File: src/rtl/ipsxb_fft_pkg.sv
// -----------------------------------------------------------------------------
// ipsxb_fft_pkg
// Shared definitions for the FFT datapath blocks:
//   - clog2()          : ceiling log2 for sizing counters and pointers
//   - fft_len()        : frame length N from its LOGS_FFT_LEN encoding
//   - round_up_bytes() : rounds a component width up to whole bytes
//   - state_e          : framer FSM state encoding
// -----------------------------------------------------------------------------
package ipsxb_fft_pkg;

   function automatic int clog2(input int value);
      int result;
      int rem;
      result = 0;
      rem    = value - 1;
      while (rem > 0) begin
         result++;
         rem = rem >> 1;
      end
      return result;
   endfunction

   // The FFT core takes its transform length as log2(N).
   function automatic int fft_len(input int logs_fft_len);
      return 1 << logs_fft_len;
   endfunction

   // AXI4-Stream components are carried in whole bytes.
   function automatic int round_up_bytes(input int width);
      return ((width + 7) / 8) * 8;
   endfunction

   typedef enum logic [1:0] {
      ST_IDLE = 2'd0,
      ST_CFG  = 2'd1,
      ST_DATA = 2'd2
   } state_e;

endpackage

File: src/rtl/ipsxb_fft_sync_fifo.sv
// -----------------------------------------------------------------------------
// ipsxb_fft_sync_fifo
// Single-clock show-ahead FIFO: the head entry is always visible on rd_data
// while empty is low; rd_en pops it. Depth is 2^AW.
//   clk, rst_n : clock, asynchronous active-low reset
//   flush      : synchronous return of both pointers to the reset position
//   wr_en/data : push (caller guarantees !full or a same-cycle pop)
//   rd_en      : pop  (caller guarantees !empty)
//   rd_data    : head entry
//   full/empty : occupancy flags
// -----------------------------------------------------------------------------
module ipsxb_fft_sync_fifo #(
   parameter int WIDTH = 16,
   parameter int AW    = 5
) (
   input  logic             clk,
   input  logic             rst_n,
   input  logic             flush,
   input  logic             wr_en,
   input  logic [WIDTH-1:0] wr_data,
   input  logic             rd_en,
   output logic [WIDTH-1:0] rd_data,
   output logic             full,
   output logic             empty
);
   localparam int DEPTH = 1 << AW;

   logic [WIDTH-1:0] mem_q [DEPTH];
   // One extra pointer bit tells full from empty when the addresses match.
   logic [AW:0]      wr_ptr_q, wr_ptr_d;
   logic [AW:0]      rd_ptr_q, rd_ptr_d;

   always_comb begin
      // NOTE: every always_comb output gets a default first so no path can infer a latch.
      wr_ptr_d = wr_ptr_q;
      rd_ptr_d = rd_ptr_q;
      if (flush) begin
         wr_ptr_d = '0;
         rd_ptr_d = '0;
      end else begin
         if (wr_en) wr_ptr_d = wr_ptr_q + (AW+1)'(1);
         if (rd_en) rd_ptr_d = rd_ptr_q + (AW+1)'(1);
      end
   end

   // NOTE: sequential state uses non-blocking assignments so every flop samples pre-edge values.
   always_ff @(posedge clk or negedge rst_n) begin
      if (!rst_n) begin
         wr_ptr_q <= '0;
         rd_ptr_q <= '0;
      end else begin
         wr_ptr_q <= wr_ptr_d;
         rd_ptr_q <= rd_ptr_d;
      end
   end

   // NOTE: storage is not reset; the pointers alone define which entries are valid.
   always_ff @(posedge clk) begin
      if (wr_en && !flush) mem_q[wr_ptr_q[AW-1:0]] <= wr_data;
   end

   // A write to a full FIFO lands in the slot being popped this same cycle;
   // the head is read combinationally before the edge, so nothing is lost.
   assign rd_data = mem_q[rd_ptr_q[AW-1:0]];
   assign empty   = (wr_ptr_q == rd_ptr_q);
   assign full    = (wr_ptr_q[AW] != rd_ptr_q[AW]) &&
                    (wr_ptr_q[AW-1:0] == rd_ptr_q[AW-1:0]);
endmodule

File: src/rtl/ipsxb_fft_adc_framer.sv
// -----------------------------------------------------------------------------
// ipsxb_fft_adc_framer
// Frames a free-running real ADC stream for the FFT xn input: one forward
// config beat per frame, then 2^LOGS_FFT_LEN data beats ending in tlast.
//   i_aclk, i_aresetn      : clock, asynchronous active-low reset
//   i_run                  : level, keep producing frames
//   i_clr                  : pulse, clears o_ovf and o_frm_cnt
//   i_smp_valid/i_smp_data : ADC samples, no back-pressure
//   o_axi4s_data_*         : xn stream, real sign-extended in low half, imag 0
//   o_axi4s_cfg_*          : forward-FFT config strobe (no ready)
//   o_busy                 : FSM not idle
//   o_ovf                  : sticky sample-drop flag
//   o_frm_cnt              : completed frames, wraps
// -----------------------------------------------------------------------------
module ipsxb_fft_adc_framer
   import ipsxb_fft_pkg::*;
#(
   parameter int LOGS_FFT_LEN = 11,
   parameter int INPUT_WIDTH  = 16,
   parameter int FIFO_AW      = 5,
   parameter int DATAIN_WIDTH = 16
) (
   input  logic                      i_aclk,
   input  logic                      i_aresetn,
   input  logic                      i_run,
   input  logic                      i_clr,
   input  logic                      i_smp_valid,
   input  logic [INPUT_WIDTH-1:0]    i_smp_data,
   output logic                      o_axi4s_data_tvalid,
   output logic [2*DATAIN_WIDTH-1:0] o_axi4s_data_tdata,
   output logic                      o_axi4s_data_tlast,
   input  logic                      i_axi4s_data_tready,
   output logic                      o_axi4s_cfg_tvalid,
   output logic                      o_axi4s_cfg_tdata,
   output logic                      o_busy,
   output logic                      o_ovf,
   output logic [15:0]               o_frm_cnt
);
   localparam int                      FRAME_LEN = fft_len(LOGS_FFT_LEN);
   localparam logic [LOGS_FFT_LEN-1:0] CNT_LAST  = LOGS_FFT_LEN'(FRAME_LEN - 1);

   state_e                    state_q, state_d;
   logic [LOGS_FFT_LEN-1:0]   cnt_q, cnt_d;
   logic                      ovf_q, ovf_d;
   logic [15:0]               frm_cnt_q, frm_cnt_d;

   logic                      fifo_full, fifo_empty, fifo_wr_en;
   logic [INPUT_WIDTH-1:0]    fifo_rd_data;
   logic                      smp_req, smp_drop, data_hs, tlast_hs;
   logic signed [DATAIN_WIDTH-1:0] real_ext;

   // Samples are accepted from CFG onward so nothing is lost between frames.
   assign smp_req    = i_smp_valid && (state_q != ST_IDLE);
   assign data_hs    = o_axi4s_data_tvalid && i_axi4s_data_tready;
   assign tlast_hs   = data_hs && (cnt_q == CNT_LAST);
   assign fifo_wr_en = smp_req && (!fifo_full || data_hs);
   assign smp_drop   = smp_req && fifo_full && !data_hs;
   assign real_ext   = DATAIN_WIDTH'($signed(fifo_rd_data));

   ipsxb_fft_sync_fifo #(
      .WIDTH (INPUT_WIDTH),
      .AW    (FIFO_AW)
   ) u_fifo (
      .clk     (i_aclk),
      .rst_n   (i_aresetn),
      .flush   (state_q == ST_IDLE),
      .wr_en   (fifo_wr_en),
      .wr_data (i_smp_data),
      .rd_en   (data_hs),
      .rd_data (fifo_rd_data),
      .full    (fifo_full),
      .empty   (fifo_empty)
   );

   // State register.
   always_ff @(posedge i_aclk or negedge i_aresetn) begin
      if (!i_aresetn) state_q <= ST_IDLE;
      else            state_q <= state_d;
   end

   // Next state: a frame, once started, always runs to its tlast.
   always_comb begin
      state_d = state_q;
      unique case (state_q)
         ST_IDLE: if (i_run) state_d = ST_CFG;
         ST_CFG:  state_d = ST_DATA;
         ST_DATA: if (tlast_hs) state_d = i_run ? ST_CFG : ST_IDLE;
         default: state_d = ST_IDLE;
      endcase
   end

   // Outputs. tdata is gated by tvalid so the unreset FIFO storage never leaks.
   always_comb begin
      o_busy              = (state_q != ST_IDLE);
      o_axi4s_cfg_tvalid  = (state_q == ST_CFG);
      o_axi4s_cfg_tdata   = (state_q == ST_CFG);
      o_axi4s_data_tvalid = (state_q == ST_DATA) && !fifo_empty;
      o_axi4s_data_tlast  = o_axi4s_data_tvalid && (cnt_q == CNT_LAST);
      o_axi4s_data_tdata  = '0;
      if (o_axi4s_data_tvalid) o_axi4s_data_tdata = {{DATAIN_WIDTH{1'b0}}, real_ext};
   end

   // Beat counter wraps naturally to 0 after the last beat; i_clr wins over
   // same-cycle overflow or frame-complete events.
   always_comb begin
      cnt_d     = data_hs ? cnt_q + LOGS_FFT_LEN'(1) : cnt_q;
      ovf_d     = ovf_q | smp_drop;
      frm_cnt_d = frm_cnt_q + 16'(tlast_hs);
      if (i_clr) begin
         ovf_d     = 1'b0;
         frm_cnt_d = '0;
      end
   end

   always_ff @(posedge i_aclk or negedge i_aresetn) begin
      if (!i_aresetn) begin
         cnt_q     <= '0;
         ovf_q     <= 1'b0;
         frm_cnt_q <= '0;
      end else begin
         cnt_q     <= cnt_d;
         ovf_q     <= ovf_d;
         frm_cnt_q <= frm_cnt_d;
      end
   end

   assign o_ovf     = ovf_q;
   assign o_frm_cnt = frm_cnt_q;
endmodule
File: config.mk
export PLATFORM = ihp-sg13g2
export DESIGN_NAME = ipsxb_fft_adc_framer
export DESIGN_NICKNAME = d
export VERILOG_FILES = /design/src/rtl/ipsxb_fft_pkg.sv /design/src/rtl/ipsxb_fft_sync_fifo.sv /design/src/rtl/ipsxb_fft_adc_framer.sv
export SDC_FILE = /design/constraint.sdc
export NUM_CORES = 1
export LEC_CHECK = 0
export BUFFER_PORTS_ARGS = -buffer_cell sg13g2_buf_4
export CELL_PAD_IN_SITES_DETAIL_PLACEMENT = 1
export CELL_PAD_IN_SITES_GLOBAL_PLACEMENT = 1
export CORE_MARGIN = 25
export CORE_UTILIZATION = 35
export DETAILED_ROUTE_END_ITERATION = 8
export GPL_TIMING_DRIVEN = 0
export PLACE_DENSITY_LB_ADDON = 0.1
export SLEW_MARGIN = 15
export SYNTH_ARGS = -nofsm -noshare
export SYNTH_HDL_FRONTEND = slang
export SYNTH_SLANG_ARGS = --single-unit
File: constraint.sdc
create_clock -name i_aclk -period 1.9 [get_ports i_aclk]
set_clock_uncertainty 0.1 [all_clocks]
set_input_delay 0.19 -clock i_aclk [delete_from_list [all_inputs] [get_ports i_aclk]]
set_output_delay 0.19 -clock i_aclk [all_outputs]
set_load 0.02 [all_outputs]
File: ihp-sg13g2_excerpts/config.mk
# Some lines of ihp-sg13g2/config.mk
# The design's config.mk overrides what is set with ?=.
export DONT_USE_CELLS += \
sg13g2_lgcp_1 \
sg13g2_sighold \
sg13g2_slgcp_1 \
sg13g2_dfrbp_2
export MIN_ROUTING_LAYER    ?= Metal2
export MAX_ROUTING_LAYER    ?= Metal5
File: ihp-sg13g2_excerpts/tech.lef
# Some lines of ihp-sg13g2/lef/sg13g2_tech.lef
LAYER Metal2
  TYPE ROUTING ;
  DIRECTION VERTICAL ;
  PITCH 0.48 ;
  WIDTH 0.20 ;
END Metal2
LAYER Metal3
  TYPE ROUTING ;
  DIRECTION HORIZONTAL ;
  PITCH 0.42 ;
  WIDTH 0.20 ;
END Metal3
LAYER Metal4
  TYPE ROUTING ;
  DIRECTION VERTICAL ;
  PITCH 0.48 ;
  WIDTH 0.20 ;
END Metal4
LAYER Metal5
  TYPE ROUTING ;
  DIRECTION HORIZONTAL ;
  PITCH 0.42 ;
  WIDTH 0.20 ;
END Metal5
# Some lines of ihp-sg13g2/lef/sg13g2_stdcell.lef
SITE CoreSite
  CLASS CORE ;
  SIZE 0.48 BY 3.78 ;
END CoreSite
File: ihp-sg13g2_excerpts/setRC.tcl
# Some lines of ihp-sg13g2/setRC.tcl
# Resistance in kohm and capacitance in pF, per um of wire. Final timing uses extracted values instead.
set_layer_rc -layer Metal2 -resistance 2.53519E-03 -capacitance 1.69121E-04
set_layer_rc -layer Metal3 -resistance 1.54329E-03 -capacitance 1.82832E-04
set_layer_rc -layer Metal4 -resistance 6.31424E-04 -capacitance 1.66454E-04
set_layer_rc -layer Metal5 -resistance 6.84051E-04 -capacitance 8.57431E-05
set_wire_rc -signal -resistance 2.07259E-03 -capacitance 1.73072E-04
set_wire_rc -clock -resistance 2.48603E-03 -capacitance 1.44812E-04
File: ihp-sg13g2_excerpts/cells.lib
/* An excerpt, not the whole library; the values are those that the flow read. It holds, for a
   selection of cell families, the type with the most total area after synthesis (run 1). Some cells
   of the worst setup path after layout (run 1) are included. Some of that path's arcs have their
   delay table, in full. Other cells, attributes and tables are omitted. */
/* ihp-sg13g2/lib/sg13g2_stdcell_typ_1p20V_25C.lib */
library (sg13g2_stdcell_typ_1p20V_25C) {
  delay_model : table_lookup;
  capacitive_load_unit (1,pf);
  leakage_power_unit : "1pW";
  time_unit : "1ns";
  voltage_unit : "1V";
  input_threshold_pct_fall : 50;
  input_threshold_pct_rise : 50;
  nom_temperature : 25;
  nom_voltage : 1.2;
  output_threshold_pct_fall : 50;
  output_threshold_pct_rise : 50;
  slew_lower_threshold_pct_fall : 20;
  slew_lower_threshold_pct_rise : 20;
  slew_upper_threshold_pct_fall : 80;
  slew_upper_threshold_pct_rise : 80;
  operating_conditions (sg13g2_stdcell_typ_1p20V_25C) {
    process : 1;
    temperature : 25;
    voltage : 1.2;
  }
  lu_table_template (TIMING_DELAY_7x7ds1) {
    variable_1 : input_net_transition;
    variable_2 : total_output_net_capacitance;
  }
  cell (sg13g2_buf_16) {
    area : 45.36;
    cell_leakage_power : 1385.39;
    pin (X) {
      direction : "output";
      function : "A";
    }
    pin (A) {
      direction : "input";
      capacitance : 0.0170499;
      rise_capacitance : 0.0173358;
      fall_capacitance : 0.016764;
    }
  }
  cell (sg13g2_buf_8) {
    area : 23.5872;
    pin (X) {
      direction : "output";
      function : "A";
      timing () {
        related_pin : "A";
        timing_sense : positive_unate;
        timing_type : combinational;
        cell_fall (TIMING_DELAY_7x7ds1) {
          index_1 ("0.0186, 0.0966, 0.174, 0.3294, 0.6408, 1.263, 2.5074");
          index_2 ("0.001, 0.1872, 0.312, 0.5184, 0.864, 1.44, 2.4");
          values ( \
            "0.0630408, 0.128584, 0.164302, 0.222447, 0.319423, 0.480942, 0.749679", \
            "0.100198, 0.166951, 0.202729, 0.260967, 0.357986, 0.519298, 0.787991", \
            "0.124937, 0.193854, 0.229647, 0.287936, 0.384826, 0.546217, 0.814808", \
            "0.160674, 0.234479, 0.270332, 0.328381, 0.425315, 0.58644, 0.855168", \
            "0.209615, 0.292884, 0.329405, 0.386781, 0.483137, 0.643491, 0.912004", \
            "0.270826, 0.368124, 0.405768, 0.465241, 0.5607, 0.720198, 0.98756", \
            "0.347584, 0.465706, 0.509064, 0.569767, 0.666411, 0.82741, 1.09411" \
          );
        }
      }
    }
    pin (A) {
      direction : "input";
      capacitance : 0.00856578;
      rise_capacitance : 0.00870885;
      fall_capacitance : 0.00842272;
    }
  }
  cell (sg13g2_dfrbpq_1) {
    area : 48.9888;
    cell_leakage_power : 510.516;
    pin (Q) {
      direction : "output";
      function : "IQ";
    }
    pin (CLK) {
      direction : "input";
      capacitance : 0.00276968;
      rise_capacitance : 0.00296935;
      fall_capacitance : 0.00253673;
    }
    pin (D) {
      direction : "input";
      capacitance : 0.00141962;
      rise_capacitance : 0.00140953;
      fall_capacitance : 0.00142972;
    }
    pin (RESET_B) {
      direction : "input";
      capacitance : 0.00508666;
      rise_capacitance : 0.00509659;
      fall_capacitance : 0.00507838;
    }
    ff (IQ,IQN) {
      clear : "RESET_B'";
      clocked_on : "CLK";
      next_state : "D";
    }
  }
  cell (sg13g2_mux2_1) {
    area : 18.144;
    cell_leakage_power : 246.339;
    pin (X) {
      direction : "output";
      function : "(!S*A0)+(S*A1)";
    }
    pin (A0) {
      direction : "input";
      capacitance : 0.00278055;
      rise_capacitance : 0.00282301;
      fall_capacitance : 0.00273808;
    }
    pin (A1) {
      direction : "input";
      capacitance : 0.00288461;
      rise_capacitance : 0.0029269;
      fall_capacitance : 0.00284232;
    }
    pin (S) {
      direction : "input";
      capacitance : 0.00505031;
      rise_capacitance : 0.00509659;
      fall_capacitance : 0.00500403;
    }
  }
  cell (sg13g2_o21ai_1) {
    area : 9.072;
    pin (Y) {
      direction : "output";
      function : "!((A1+A2)*B1)";
      timing () {
        related_pin : "A2";
        timing_sense : negative_unate;
        timing_type : combinational;
        cell_rise (TIMING_DELAY_7x7ds1) {
          index_1 ("0.0186, 0.0966, 0.174, 0.3294, 0.6408, 1.263, 2.5074");
          index_2 ("0.001, 0.0234, 0.039, 0.0648, 0.108, 0.18, 0.3");
          values ( \
            "0.0584838, 0.216364, 0.323736, 0.501108, 0.797254, 1.29094, 2.11355", \
            "0.0878974, 0.251992, 0.359716, 0.537206, 0.834034, 1.32767, 2.1505", \
            "0.108542, 0.286795, 0.394957, 0.572486, 0.869307, 1.3633, 2.186", \
            "0.138326, 0.351492, 0.466028, 0.646014, 0.942668, 1.43697, 2.25916", \
            "0.182284, 0.454787, 0.590403, 0.787454, 1.09313, 1.58775, 2.4096", \
            "0.246029, 0.602823, 0.773941, 1.01491, 1.36082, 1.8818, 2.7062", \
            "0.341258, 0.812032, 1.03885, 1.34698, 1.78162, 2.39048, 3.28783" \
          );
        }
      }
    }
    pin (A1) {
      direction : "input";
      capacitance : 0.00337155;
      rise_capacitance : 0.00346418;
      fall_capacitance : 0.00327892;
    }
    pin (A2) {
      direction : "input";
      capacitance : 0.0033406;
      rise_capacitance : 0.00352754;
      fall_capacitance : 0.00315366;
    }
    pin (B1) {
      direction : "input";
      capacitance : 0.00320963;
      rise_capacitance : 0.00329962;
      fall_capacitance : 0.00311964;
    }
  }
}
## Word level (Yosys, flattened, before mapping)

Memories as Yosys holds them, arrays and structs flattened.
Cells that the tools add are included.

| storage, ports and cells | value |
|---|---|
| register bits after elaboration | 42 |
| RAM bits | 512 |
| input bits | 22 |
| memories | 1 |

Memory list:

| memory | depth | bits a word | read ports | clocked after memory_dff | write ports | RTL line | text |
|---|---|---|---|---|---|---|---|
| u_fifo.mem_q | 32 | 16 | 1 | 0 | 1 | ipsxb_fft_sync_fifo.sv:28 | `logic [WIDTH-1:0] mem_q [DEPTH];` |

| operators by class | value |
|---|---|
| add/sub/neg operators | 4 |
| eq/ne operators | 8 |
| mux-type cells | 13 |
| bitwise logic cells | 1 |
| reduce and logical (&&, ||, !) cells | 20 |

Operator list:

| kind | number |
|---|---|
| $mux 16 | 2 |
| $mux 6 | 4 |
| $add 16x1->16 | 1 |
| $add 6x1->6 const B | 2 |
| $add 11x1->11 const B | 1 |
| $eq 11x11->1 const B | 1 |
| $logic_and 1x1->1 | 10 |
| $eq 6x6->1 | 1 |
| $pmux 2 s3 | 1 |
| $reduce_bool 2->1 | 3 |
| $eq 5x5->1 | 1 |
| $logic_not 1->1 | 4 |
| $mux 1 | 4 |
| $mux 2 | 2 |
| $ne 2x2->1 const B | 2 |
| $eq 2x1->1 const B | 1 |
| $eq 2x2->1 const B | 1 |
| $logic_not 2->1 | 1 |
| $reduce_and 2->1 | 1 |
| $logic_or 1x1->1 | 1 |
| $ne 1x1->1 | 1 |
| $or 1x1->1 | 1 |

## Longest topological paths before layout

Gate-level depths: netlist (run 1).

| depth | value |
|---|---|
| word-level depth | 9 |
| mapped depth | 11 |
| depth with buffers taken out | 7 |

## Cells and area by module

A second synthesis (run 1) with hierarchy kept.

| second synthesis, totals | value |
|---|---|
| cells, all modules | 2104 |
| area, all modules | 50888.5 um^2 |

By module, submodules not included:

| module | times used | cells an instance | area each (um^2) | seq. area each (um^2) |
|---|---|---|---|---|
| ipsxb_fft_sync_fifo | 1 | 1903 | 47675.2 | 25670.1 |
| ipsxb_fft_adc_framer | 1 | 201 | 3213.3 | 1469.7 |

## Worst setup path after synthesis (run 1)

OpenSTA, ideal clock, no wires.

| path | value |
|---|---|
| path type | flip-flop to output port |
| start point | register u_fifo.rd_ptr_q[2] |
| end point | output port o_axi4s_data_tdata[13] |
| arrival | 1.218 ns |
| data required time | 1.610 ns |
| setup slack | 0.392 ns |
| stages on the path, launching flop included | 8 |
| path through | dfrbpq_1 buf_4 buf_8 buf_8 buf_4 mux4_1 mux4_1 a21o_1 |

| between the ends | value |
|---|---|
| word-level cells in the longest chain between the ends | 4 |
| elaborated cells on any way between the ends | 5 |

Ends and longest elaborated chain:

| element | RTL line | text |
|---|---|---|
| start, declared | ipsxb_fft_sync_fifo.sv:31 | `logic [AW:0] rd_ptr_q, rd_ptr_d;` |
| start signal, assigned | ipsxb_fft_sync_fifo.sv:53 | `rd_ptr_q <= rd_ptr_d;` |
| branches (longest 3 deep; another with $mem_v2 32x16) | -- |  |
| $mux 16 (*) | ipsxb_fft_adc_framer.sv:100 | `if (o_axi4s_data_tvalid) o_axi4s_data_tdata = {{DATAIN_WIDTH{1'b0}}, real_ext};` |
| end, declared | ipsxb_fft_adc_framer.sv:30 | `output logic [2*DATAIN_WIDTH-1:0] o_axi4s_data_tdata,` |

Every way passes the cells marked *.

## Worst setup path after layout (run 1)

| path | value |
|---|---|
| start point | register u_fifo.rd_ptr_q[2] |
| end point | output port o_axi4s_data_tdata[11] |

The elaborated chain is that of the path after synthesis.

## Cells and area after synthesis (run 1), for the excerpt's cell types

Cells by type:

| library cell | number | area (um^2) |
|---|---|---|
| dfrbpq_1 | 554 | 27139.8 |
| mux2_1 | 581 | 10541.7 |
| buf_16 | 31 | 1406.2 |
| buf_8 | 48 | 1132.2 |
| o21ai_1 | 36 | 326.6 |
| types not in the excerpt (34) | 596 | 8910.3 |
| all cells | 1846 | 49456.7 |

## Worst setup path after layout (run 1), arc by arc

Extracted parasitics: loads include the wires, and delays are computed at the effective capacitance, not at the whole load.

| start of the path | value |
|---|---|
| path type | flip-flop to output port |
| clock arrival at the launching flip-flop | 0.3398 ns |

Arc by arc:

| library cell | pins | edges | wire delay to the input (ns) | input slew (ns) | output load (pF) | cell delay (ns) | arrival at the output (ns) |
|---|---|---|---|---|---|---|---|
| dfrbpq_2 | CLK->Q | rise->fall | 0.0000 | 0.0246 | 0.0235 | 0.2000 | 0.5398 |
| buf_8 | A->X | fall->fall | 0.0006 | 0.0485 | 0.0666 | 0.1000 | 0.6405 |
| buf_16 | A->X | fall->fall | 0.0009 | 0.0398 | 0.0318 | 0.0786 | 0.7200 |
| buf_16 | A->X | fall->fall | 0.0011 | 0.0225 | 0.0492 | 0.0732 | 0.7942 |
| buf_16 | A->X | fall->fall | 0.0021 | 0.0249 | 0.0292 | 0.0710 | 0.8673 |
| buf_16 | A->X | fall->fall | 0.0008 | 0.0215 | 0.0705 | 0.0755 | 0.9436 |
| buf_16 | A->X | fall->fall | 0.0040 | 0.0290 | 0.0261 | 0.0725 | 1.0200 |
| buf_16 | A->X | fall->fall | 0.0006 | 0.0211 | 0.1134 | 0.0790 | 1.0996 |
| buf_2 | A->X | fall->fall | 0.0022 | 0.0364 | 0.0199 | 0.0948 | 1.1965 |
| buf_16 | A->X | fall->fall | 0.0003 | 0.0426 | 0.0242 | 0.0786 | 1.2754 |
| mux4_1 | S0->X | fall->rise | 0.0004 | 0.0213 | 0.0099 | 0.2091 | 1.4849 |
| nand2b_1 | A_N->Y | rise->rise | 0.0002 | 0.0598 | 0.0038 | 0.0780 | 1.5630 |
| nand3_1 | A->Y | rise->fall | 0.0000 | 0.0453 | 0.0103 | 0.1110 | 1.6740 |
| o21ai_1 | A2->Y | fall->rise | 0.0002 | 0.1077 | 0.0239 | 0.2604 | 1.9346 |
| buf_4 | A->X | rise->rise | 0.0007 | 0.2622 | 0.0262 | 0.1893 | 2.1246 |

| end of the path | value |
|---|---|
| arrival | 2.1250 ns |
| data required time | 1.6100 ns |
| setup slack | -0.5150 ns |

==> summary.md, run 1 <==
| Metric | Value |
|---|---|
| Status | `complete, but fails checks` |
| Failing checks | `fanout limit, setup timing` |
| # port buffers | `41` |
| Dominant cell type by area after synthesis | `dfrbpq_1` |
| CTS clk-pin slew, worst paths | `20 ps` |
| Vias/cell | `6.012` |
| Aggregate negative setup slack | `-6823 ps` |
| # Taps | `0` |
| Final min period | `2415 ps` |
| Leak Pwr | `5224 nW` |
| Largest net degree at the start of global routing | `17` |
| Top cell type's share of synthesized area | `0.5488` |
| Int Pwr | `0.02746 W` |
| Fin nets | `2736` |
| Fin crit share | `1.271` |
| Die Width | `425.9 um` |
| Hold Path Depth | `2` |
| Worst rel slew slack | `0.8334` |
| Synth cell types | `39` |
| Worst reg2reg path depth | `13` |
| Final wirelength | `121000 um` |
| Synth Cell Area | `49460 um^2` |
| Mapped Cells | `1846` |
| Area grow syn2layout | `25.52%` |
| IO Pins | `76` |
| Critical R2R Launch | `u_fifo.rd_ptr_q[2]` |
| Deepest clock path buffer count | `3` |
| Wirelength per Cell | `44.43 um` |
| Vias in the first global route | `18020` |
| Reg-to-reg endpoint | `u_fifo.mem_q[24][11]` |
| Max_cap viols | `0` |
| Pre-CTS WS | `-1777 ps` |
| CP Class | `reg -> out` |
| RSZ-0062 raised after global routing | `yes` |
| Clock insertion delay at the later pin of the skew report | `340 ps` |
| Worst-margin pin slew | `417.8 ps` |
| Gate power share | `0.161` |
| PwrDens | `553.5 nW/um^2` |
| CP bufs+invs | `10` |
| Row count | `99` |
| Syn avg cell area | `26.79 um^2` |
| Die Y | `425.9 um` |
| CTS sink cnt | `554` |
| Initial core utilization | `0.3521` |
| Seq cells post-synth | `554` |
| Die area | `181400 um^2` |
| CTS root buf | `buf_16` |
| Overflow after GRT | `0` |
| CP top delay family | `buffers and inverters` |
| Clock H-tree levels | `4` |
| DRC | `0` |
| Seq/Total Area, Yosys | `0.5488` |
| Global-route wire length before repair | `167900 um` |
| 1st-iter DRT viols | `735` |
| Crit-path most repeated cell | `buf_16` |
| Sw Share | `0.2008` |
| Data required, critical path | `1610 ps` |
| GPL Wtd Cong | `0.5027` |
| Fin. Hold Viols | `0` |
| Via Count | `16380` |
| Worst VDD drop | `11.59 mV` |
| HP Start | `i_smp_data[4]` |
| Max Slew Vio Count | `0` |
| Number of buffers created by CTS | `87` |
| Final core occ | `0.4419` |
| R2R Setup Slk | `110 ps` |
| CP peak stage delay | `260 ps` |
| CTS tree | `built` |
| Hold Path Class | `in -> reg` |
| Top cells by area, synth | `dfrbpq_1 55%, mux2_1 21%, mux4_1 8.2%` |
| Critical Path AT | `2130 ps` |
| Max frequency | `0.4141 GHz` |
| Initial antenna violation count | `1` |
| CP max FO | `8` |
| Proportion of layout cells with a drive suffix above 1 | `0.1572` |
| Worst Setup End Kind | `output port` |
| Hold EP | `u_fifo.mem_q[7][4]` |
| Setup violators final | `17` |
| Post-route setup slack | `-515.0 ps` |
| CP max stage cell | `o21ai_1` |
| 1st-pass router iterations | `5` |
| Core Box Area | `140500 um^2` |
| Switch Pwr | `0.006900 W` |
| Synth Warn # | `1` |
| Max-fanout violation count | `2` |
| # fillers | `8530` |
| Critical path launch point type | `flip-flop` |
| Total track usage | `0.08516` |
| Antenna Nets Post-Route | `0` |
| Final HPWL from detailed placement | `94610 um` |
| Reg power frac | `0.511` |
| CP Cell Sequence | `buf_8 -> buf_16 -> buf_16 -> buf_16 -> buf_16 -> buf_16 -> buf_16 -> buf_2 -> buf_16 -> mux4_1 -> nand2b_1 -> nand3_1 -> o21ai_1 -> buf_4` |
| Clock network power share | `0.328` |
how the worst max path moves through the flow:
| stage | from | endpoint | slack [ps] | cells after the start |
|---|---|---|---|---|
| finish | u_fifo.rd_ptr_q[2] | o_axi4s_data_tdata[11] | -520 | 14 |
| global route | u_fifo.rd_ptr_q[2] | o_axi4s_data_tdata[5] | -760 | 12 |
| CTS | u_fifo.rd_ptr_q[1] | o_axi4s_data_tdata[5] | -630 | 12 |
| detailed placement | u_fifo.rd_ptr_q[2] | o_axi4s_data_tdata[5] | -1780 | 12 |
| global placement | u_fifo.rd_ptr_q[0] | o_axi4s_data_tdata[10] | -700 | 8 |
| floorplan | u_fifo.rd_ptr_q[2] | o_axi4s_data_tdata[13] | 390 | 7 |
metal layers:
metal   vias up  track usage  routed length (um)
Metal5        -            0                   9
Metal3      125       0.1365               52950
Metal4        2            0                1050
Metal1     8469            -                   -
Metal2     7782       0.2110               67020
flip-flops by register name, summed over array words and instances (netlist names):
signal	count
o_ovf	1
cnt_q	11
u_fifo.wr_ptr_q	6
u_fifo.rd_ptr_q	6
o_frm_cnt	16
state_q	2
u_fifo.mem_q	512
what timing repair did:
| action | 4_1_cts | 5_1_grt |
|---|---|---|
| pin swaps | 21 | 20 |
| setup endpoints to repair | 260 | 239 |
| hold buffers | 18 | 0 |
| hold endpoints to repair | 33 | 0 |
| gates resized for setup | 205 | 90 |
| setup buffers | 30 | 32 |
logic make-up (layout without fill, tap and decap cells):
kind of cell	after synthesis	after routing	synth area share
mux	687	687	0.2948
other cells	2	529	0.0002935
xor+xnor	35	35	0.01027
simple gates	224	224	0.04428
compound gates	91	91	0.02109
flops	554	554	0.5488
buf+inv	253	604	0.08049
worst register-to-register path: stages (launching register included):
cell and delay [ps]:
dfrbpq_2 200, buf_1 70, buf_2 70, xor2_1 100, nor3_2 130, and4_1 210
buf_8 100, nor3_2 40, buf_8 100, nand2_2 40, buf_8 100, buf_16 80
buf_4 140, mux2_1 190
cells in the mapped netlist, drive strengths merged:
library cell / count
nand2: 50
inv: 23
and2: 6
xor2: 17
buf: 230
nor2: 36
mux2: 581
a21o: 5
nor2b: 12
and4: 5
o21ai: 36
a22oi: 5
nand3b: 3
dfrbpq: 554
nand2b: 35
or3: 5
or4: 2
tiehi: 1
mux4: 106
nand4: 19
a21oi: 11
tielo: 1
nand3: 33
a221oi: 34
or2: 1
xnor2: 18
nor3: 13
and3: 4
layout make-up:
class / count / area (um^2) / share of cell area
buffer: 227 / 4184 / 0.06740
multi-input combinational: 1037 / 18340 / 0.2954
timing repair buffer: 256 / 3992 / 0.06430
clock buffer: 98 / 4445 / 0.07161
inverter: 23 / 134.3 / 0.002163
tie: 528 / 3832 / 0.06173
sequential: 554 / 27150 / 0.4373
antenna: 1 / 5.443 / 0.00008769
placed cells by master (no fill, tap or decap), types with 35 or more instances in the layout:
| cell | synthesis | routed |
|---|---|---|
| buf_1 | 108 | 195 |
| buf_16 | 31 | 156 |
| buf_4 | 26 | 74 |
| buf_8 | 48 | 104 |
| dfrbpq_1 | 554 | 551 |
| mux2_1 | 581 | 581 |
| mux4_1 | 106 | 106 |
| nand2b_1 | 35 | 35 |
| o21ai_1 | 36 | 36 |
| tiehi | 1 | 512 |
metrics by stage:
| stage | cells | hold WS [ps] | power [W] | instance area [um^2] |
|---|---|---|---|---|
| 4_1_cts | 2697 | 12.82 | 0.03433 | 61300 |
| 5_1_grt | 2724 | 16.03 | 0.03534 | 62080 |
| 3_3_place_gp | 2413 | 171.5 | 0.02233 | 53870 |
| 3_5_place_dp | 2552 | 175.3 | 0.02264 | 54880 |
| 2_1_floorplan | 2372 | 159.1 | 0.02065 | 53270 |
| 6_report | 2724 | 76.46 | 0.03436 | 62080 |
power groups by stage:
stage,clock network [W],registers (W),logic [W]
2_1_floorplan,0,0.0176,0.00310
3_3_place_gp,0,0.0176,0.00469
3_5_place_dp,0,0.0177,0.00496
4_1_cts,0.0114,0.0175,0.00542
5_1_grt,0.0118,0.0176,0.00596
6_report,0.0113,0.0176,0.00553
Power figures use the tool's default switching activity.
==> run 2, diff against run 1 <==
- GPL_TIMING_DRIVEN: 0 -> not set
- SETUP_SLACK_MARGIN: not set -> 0.05
- SYNTH_HIERARCHICAL: not set -> 1
==> summary.md, run 2 <==
| Metric | Value |
|---|---|
| Overflow after GRT | `0` |
| WL Metal3 | `52110 um` |
| 1st-pass router iterations | `6` |
| Max reg flops | `512` |
| Worst VDD drop | `5.692 mV` |
| Total power | `0.03286 W` |
| Seq/Total Area, Yosys | `0.5333` |
| CTS sink cnt | `554` |
| Global-route wire length before repair | `165700 um` |
| Top cells by area, synth | `dfrbpq_1 53%, mux2_1 28%, nor2_1 4.1%` |
| Max frequency | `0.4709 GHz` |
| Reg area | `27150 um^2` |
| CP peak stage delay | `230 ps` |
| Most frequent cells in the layout | `782 x mux2_1, 547 x dfrbpq_1, 512 x tiehi` |
| Antenna Nets Post-Route | `0` |
| Wirelength per Cell | `38.23 um` |
| IO Pins | `76` |
| Syn avg cell area | `24.19 um^2` |
| Worst Setup End Kind | `output port` |
| Setup violators final | `171` |
| Max Slew Vio Count | `0` |
| Pre-CTS WS | `-268.0 ps` |
| Final wirelength | `115700 um` |
| Final min period | `2123 ps` |
| Status | `complete, but fails checks` |
| Hold Path Class | `in -> reg` |
| Worst-margin pin slew | `403.3 ps` |
| Core Box Area | `143900 um^2` |
| Mapped Cells | `2104` |
| CTS tree | `built` |
| Fin nets | `3039` |
| Clock H-tree levels | `4` |
| Synth Warn # | `4` |
| Metal2 WL | `63280 um` |
| Proportion of layout cells with a drive suffix above 1 | `0.1940` |
| CP max stage cell | `mux4_1` |
| Ys flop type | `dfrbpq_1` |
| Max_cap viols | `0` |
| Initial core utilization | `0.3537` |
| CTS root buf | `buf_16` |
| Aggregate negative setup slack | `-7055 ps` |
| Critical path launch point type | `flip-flop` |
| Vias/cell | `5.678` |
| CTS clk-pin slew, worst paths | `30 ps` |
| Failing checks | `fanout limit, setup timing` |
| Data required, critical path | `1610 ps` |
| Largest net degree at the start of global routing | `17` |
| Dominant cell type by area after synthesis | `dfrbpq_1` |
| Leak Pwr | `5253 nW` |
| Total track usage | `0.08004` |
| # fillers | `8788` |
| GPL Wtd Cong | `0.4633` |
| PwrDens | `504.8 nW/um^2` |
| Metal4 wire len | `277 um` |
| Deepest clock path buffer count | `3` |
| Critical Path AT | `1830 ps` |
| Max-fanout violation count | `1` |
| DRC | `0` |
| Clock insertion delay at the later pin of the skew report | `340 ps` |
| CP Class | `reg -> out` |
| Post-route setup slack | `-223.5 ps` |
| CP max FO | `8` |
| Die area | `186000 um^2` |
| Synth cell types | `35` |
| # port buffers | `59` |
| Row count | `100` |
| Most common library cells after synthesis | `783 x mux2_1, 554 x dfrbpq_1, 284 x nor2_1, 91 x buf_1, 85 x buf_8` |
| Worst rel slew slack | `0.8392` |
| 1st-iter DRT viols | `674` |
| Number of buffers created by CTS | `87` |
| Vias in the first global route | `19750` |
| Fin crit share | `1.118` |
| R2R Setup Slk | `-70 ps` |
| Footprint of the multi-input gates | `20240 um^2` |
| Area grow syn2layout | `27.94%` |
| Commonest non-fill, non-tap cell in the layout | `mux2_1` |
| Top cell type's share of synthesized area | `0.5333` |
| Synth Cell Area | `50890 um^2` |
| Die Width | `431.3 um` |
| Via Count | `17180` |
| Seq cells post-synth | `554` |
| Antenna diodes | `0` |
| RSZ-0062 raised after global routing | `yes` |
| Fin. Hold Viols | `0` |
| Crit-path most repeated cell | `buf_16` |
| Final HPWL from detailed placement | `84230 um` |
| CP Cell Sequence | `buf_16 -> buf_4 -> buf_16 -> buf_16 -> buf_16 -> buf_4 -> mux2_1 -> nor2_1 -> nor4_2 -> mux4_1 -> and2_2 -> buf_8` |
| Top layer in use | `Metal5` |
| Die Y | `431.3 um` |
| Initial antenna violation count | `2` |
| Most frequent cell after synthesis | `mux2_1` |
| # Taps | `0` |
## run 2: cell types whose count changed in the layout (fill, tap and decap cells not counted), moves of 31 or more
| cell | change |
|---|---|
| nor2_1 | +209 |
| mux2_1 | +201 |
| mux4_1 | -82 |
| buf_8 | +51 |
| nor4_2 | +48 |
| nor2_2 | +43 |
| buf_2 | +40 |
| a221oi_1 | -34 |
| o21ai_1 | -33 |
| buf_1 | -32 |
| nand2b_1 | -31 |
## run 2: critical path: cells and delay by family, from the launching register on
| family | cells | cell delay, ps |
|---|---|---|
| buffers and inverters | 7 | 610 |
| DFF | 1 | 200 |
| muxes | 2 | 350 |
| and+or+nand+nor | 3 | 310 |
## run 2: logic make-up after synthesis
logic type	Yosys count	share of synthesized area
multiplexers	807	0.2971
flip-flops	554	0.5333
AND/OR/NAND/NOR	463	0.07662
buffers and inverters	243	0.08329
XOR/XNOR	29	0.008272
AO/OA/AOI/OAI	6	0.001070
other	2	0.0002852
## run 2: layout make-up
cell class | count | area share
repair buffers | 530 | 0.1439
tie cells | 528 | 0.05886
flip-flops and latches | 554 | 0.4171
multi-input cells | 1305 | 0.3109
inverters | 11 | 0.0009476
clock buffers | 98 | 0.06828
## run 2: what timing repair did
item | 4_1_cts | 5_1_grt
endpoints found under the hold margin | 62 | 0
gates resized for setup | 183 | 157
setup buffers | 46 | 60
setup endpoints to repair | 521 | 536
hold buffers | 20 | 0
pin swaps | 37 | 46
## run 2: metal layers
metal	vias to the layer above	global-route usage
Metal1	9100	-
Metal2	8022	0.1913
Metal3	59	0.1340
Metal4	2	0
Metal5	-	0
## run 2: power by group
part / total (W) / internal [W] / switching [W]
Sequential: 0.0170 / 0.0167 / 0.000249
Clock: 0.0112 / 0.00748 / 0.00374
Combinational: 0.00464 / 0.00252 / 0.00212
Total: 0.0329 / 0.0268 / 0.00611
## run 2: final timing paths
| kind | depth (start not counted) | end | startpoint |
|---|---|---|---|
| max reg2reg | 15 | u_fifo/mem_q[6][1] | u_fifo/wr_ptr_q[1] |
| max | 12 | o_axi4s_data_tdata[0] | u_fifo/rd_ptr_q[2] |
| min | 5 | cnt_q[8] | i_axi4s_data_tready |
| max in group asynchronous | 4 | u_fifo/rd_ptr_q[1] | i_aresetn |
| min reg2reg | 2 | o_ovf | o_ovf |
| min in group asynchronous | 2 | o_frm_cnt[2] | i_aresetn |
## run 2: stage by stage
step	instances	utilization	cell area [um^2]	hold WS, ps
after floorplan	2630	-	55130	160.4
after global placement	2809	0.3917	56360	172.4
after detailed placement	2809	0.3917	56360	183.7
after CTS	2971	0.4385	63090	70.72
after global routing	3026	0.4525	65100	90.25
final	3026	0.4525	65100	152.3
==> run 3, diff against run 2 <==
- RECOVER_POWER: not set -> 100
==> summary.md, run 3 (same netlist as run 2, synthesis figures left out) <==
| Metric | Value |
|---|---|
| Hold Path Class | `in -> reg` |
| Clock H-tree levels | `4` |
| DRC | `0` |
| Die area | `186000 um^2` |
| Fin nets | `3039` |
| # Taps | `0` |
| CP Cell Sequence | `buf_16 -> buf_4 -> buf_16 -> buf_16 -> buf_16 -> buf_4 -> mux2_1 -> nor2_1 -> nor4_2 -> mux4_1 -> and2_2 -> buf_8` |
| Die Width | `431.3 um` |
| CP max stage cell | `mux4_1` |
| Initial core utilization | `0.3537` |
| Sw Share | `0.1858` |
| Crit-path most repeated cell | `buf_16` |
| Final min period | `2126 ps` |
| Status | `complete, but fails checks` |
| Antenna Nets Post-Route | `0` |
| Initial antenna violation count | `2` |
| Reg power frac | `0.518` |
| Post-route setup slack | `-226.4 ps` |
| Critical Path AT | `1840 ps` |
| Failing checks | `fanout limit, setup timing` |
| Max reg flops | `512` |
| Max_cap viols | `0` |
| CP max FO | `8` |
| CTS tree | `built` |
| Largest net degree at the start of global routing | `17` |
| Most frequent cells in the layout | `782 x mux2_1, 548 x dfrbpq_1, 512 x tiehi` |
| Placed cell area | `56360 um^2` |
| Via Count | `17190` |
| CP bufs+invs | `7` |
| Critical R2R Launch | `u_fifo/rd_ptr_q[1]` |
| Final core occ | `0.4508` |
| Antenna diodes | `0` |
| Max Slew Vio Count | `0` |
| Clock network power share | `0.342` |
| Crit path to | `o_axi4s_data_tdata[0]` |
| Setup violators final | `517` |
| RSZ-0062 raised after global routing | `yes` |
| # placed instances | `2809` |
| Row count | `100` |
| CTS clk-pin slew, worst paths | `30 ps` |
| Worst Setup End Kind | `output port` |
| Critical path launch point type | `flip-flop` |
| Global-route wire length before repair | `165700 um` |
| 1st-iter DRT viols | `658` |
| Cell depth of the worst setup path | `12` |
| Leak Pwr | `5260 nW` |
| Vias/cell | `5.681` |
| CTS sink cnt | `554` |
| Vias in the first global route | `19750` |
| Worst VDD drop | `5.693 mV` |
| Critical Path Start | `u_fifo/rd_ptr_q[2]` |
| CP top delay family | `buffers and inverters` |
| Data required, critical path | `1610 ps` |
| Area grow syn2layout | `27.46%` |
| CTS root buf | `buf_16` |
| Switch Pwr | `0.006097 W` |
| Worst reg2reg path depth | `14` |
| 1st-pass router iterations | `4` |
| Max-fanout violation count | `1` |
| IO Pins | `76` |
| CP peak stage delay | `230 ps` |
| Number of buffers created by CTS | `87` |
| GPL Wtd Cong | `0.4633` |
| Fin crit share | `1.119` |
| Die Y | `431.3 um` |
| # port buffers | `59` |
| Deepest clock path buffer count | `3` |
| CP Class | `reg -> out` |
| Wirelength per Cell | `38.20 um` |
| Gate power share | `0.140` |
| Total track usage | `0.08004` |
| Int Pwr | `0.02670 W` |
| Final Instance Area | `64860 um^2` |
| Final wirelength | `115600 um` |
| PwrDens | `505.8 nW/um^2` |
| Proportion of layout cells with a drive suffix above 1 | `0.1837` |
| Clock insertion delay at the later pin of the skew report | `340 ps` |
| Worst rel slew slack | `0.8394` |
| Final HPWL from detailed placement | `84230 um` |
| Overflow after GRT | `0` |
| Max frequency | `0.4703 GHz` |
| Fin. Hold Viols | `0` |
| Core Box Area | `143900 um^2` |
| Worst-margin pin slew | `402.6 ps` |
| Commonest non-fill, non-tap cell in the layout | `mux2_1` |
| R2R Setup Slk | `-210 ps` |
| Non-Filler Instances | `3026` |
| Pre-CTS WS | `-268.0 ps` |
| Reg-to-reg endpoint | `u_fifo/mem_q[31][7]` |
==> run 3: cell types whose count changed in the layout (fill, tap and decap cells not counted), sizes merged <==
| cell | delta |
|---|---|
| buf | -1 |
| dlygate4sd1 | +1 |
==> run 3: stage by stage <==
stage / hold slack [ps] / setup TNS [ps] / total power (W)
after floorplan: 160.4 / -2262 / 0.01955
after global placement: 172.4 / -37560 / 0.02107
after detailed placement: 183.7 / -23010 / 0.02109
after CTS: 70.72 / -5858 / 0.03273
after global routing: 90.25 / -120740 / 0.03386
final: 147.7 / -41250 / 0.03281
==> run 3: area by class of cell <==
type	instances	area [um^2]
tie	528	3832
timing repair buffer	530	9154
fill	8807	79020
multi-input combinational	1305	20220
sequential	554	27150
clock buffer	98	4445
inverter	11	59.88
==> run 3: layer usage <==
metal   track usage  routed length [um]  up-vias  part of all wire
Metal3       0.1340               52080       70              0.45
Metal4            0                 422        2            0.0037
Metal2       0.1913               63080     8020              0.55
Metal5            0                   5        -          0.000043
Metal1            -                   -     9100                 -
==> run 3: timing repair <==
item / CTS / global route
setup buffers: 46 / 60
hold buffers: 20 / 0
setup endpoints to repair: 521 / 536
hold endpoints to repair: 62 / 0
pin swaps: 37 / 46
gates cloned: 0 / 0
gates resized for setup: 183 / 157
==> run 3: worst min-delay path by stage <==
stage	from	end	slack, ps	cells after the start
2_1_floorplan	cnt_q[3]	cnt_q[3]	160	1
3_3_place_gp	cnt_q[7]	cnt_q[7]	170	1
3_5_place_dp	cnt_q[10]	cnt_q[10]	180	1
4_1_cts	i_axi4s_data_tready	cnt_q[8]	70	5
5_1_grt	i_axi4s_data_tready	cnt_q[8]	90	5
6_report	i_axi4s_data_tready	cnt_q[8]	150	5
==> run 3: worst reg2reg max path, stage by stage (launching register included) <==
cell and delay [ps]:
dfrbpq_1 200, xor2_1 120, nor3_1 60, nand3_1 60, nor2b_1 50, nand2b_1 90, or2_1 130, a21oi_2 70
buf_1 160, dlygate4sd1_1 220, nand3_1 140, nor3_2 180, buf_8 160, buf_8 100, mux2_1 150
==> run 3: power groups by stage <==
stage                     clock [W]  sequential, W  combinational, W
after floorplan                   0         0.0170           0.00252
after global placement            0         0.0171           0.00396
after detailed placement          0         0.0171           0.00396
after CTS                    0.0114         0.0170           0.00434
after global routing         0.0118         0.0170           0.00498
final                        0.0112         0.0170           0.00458
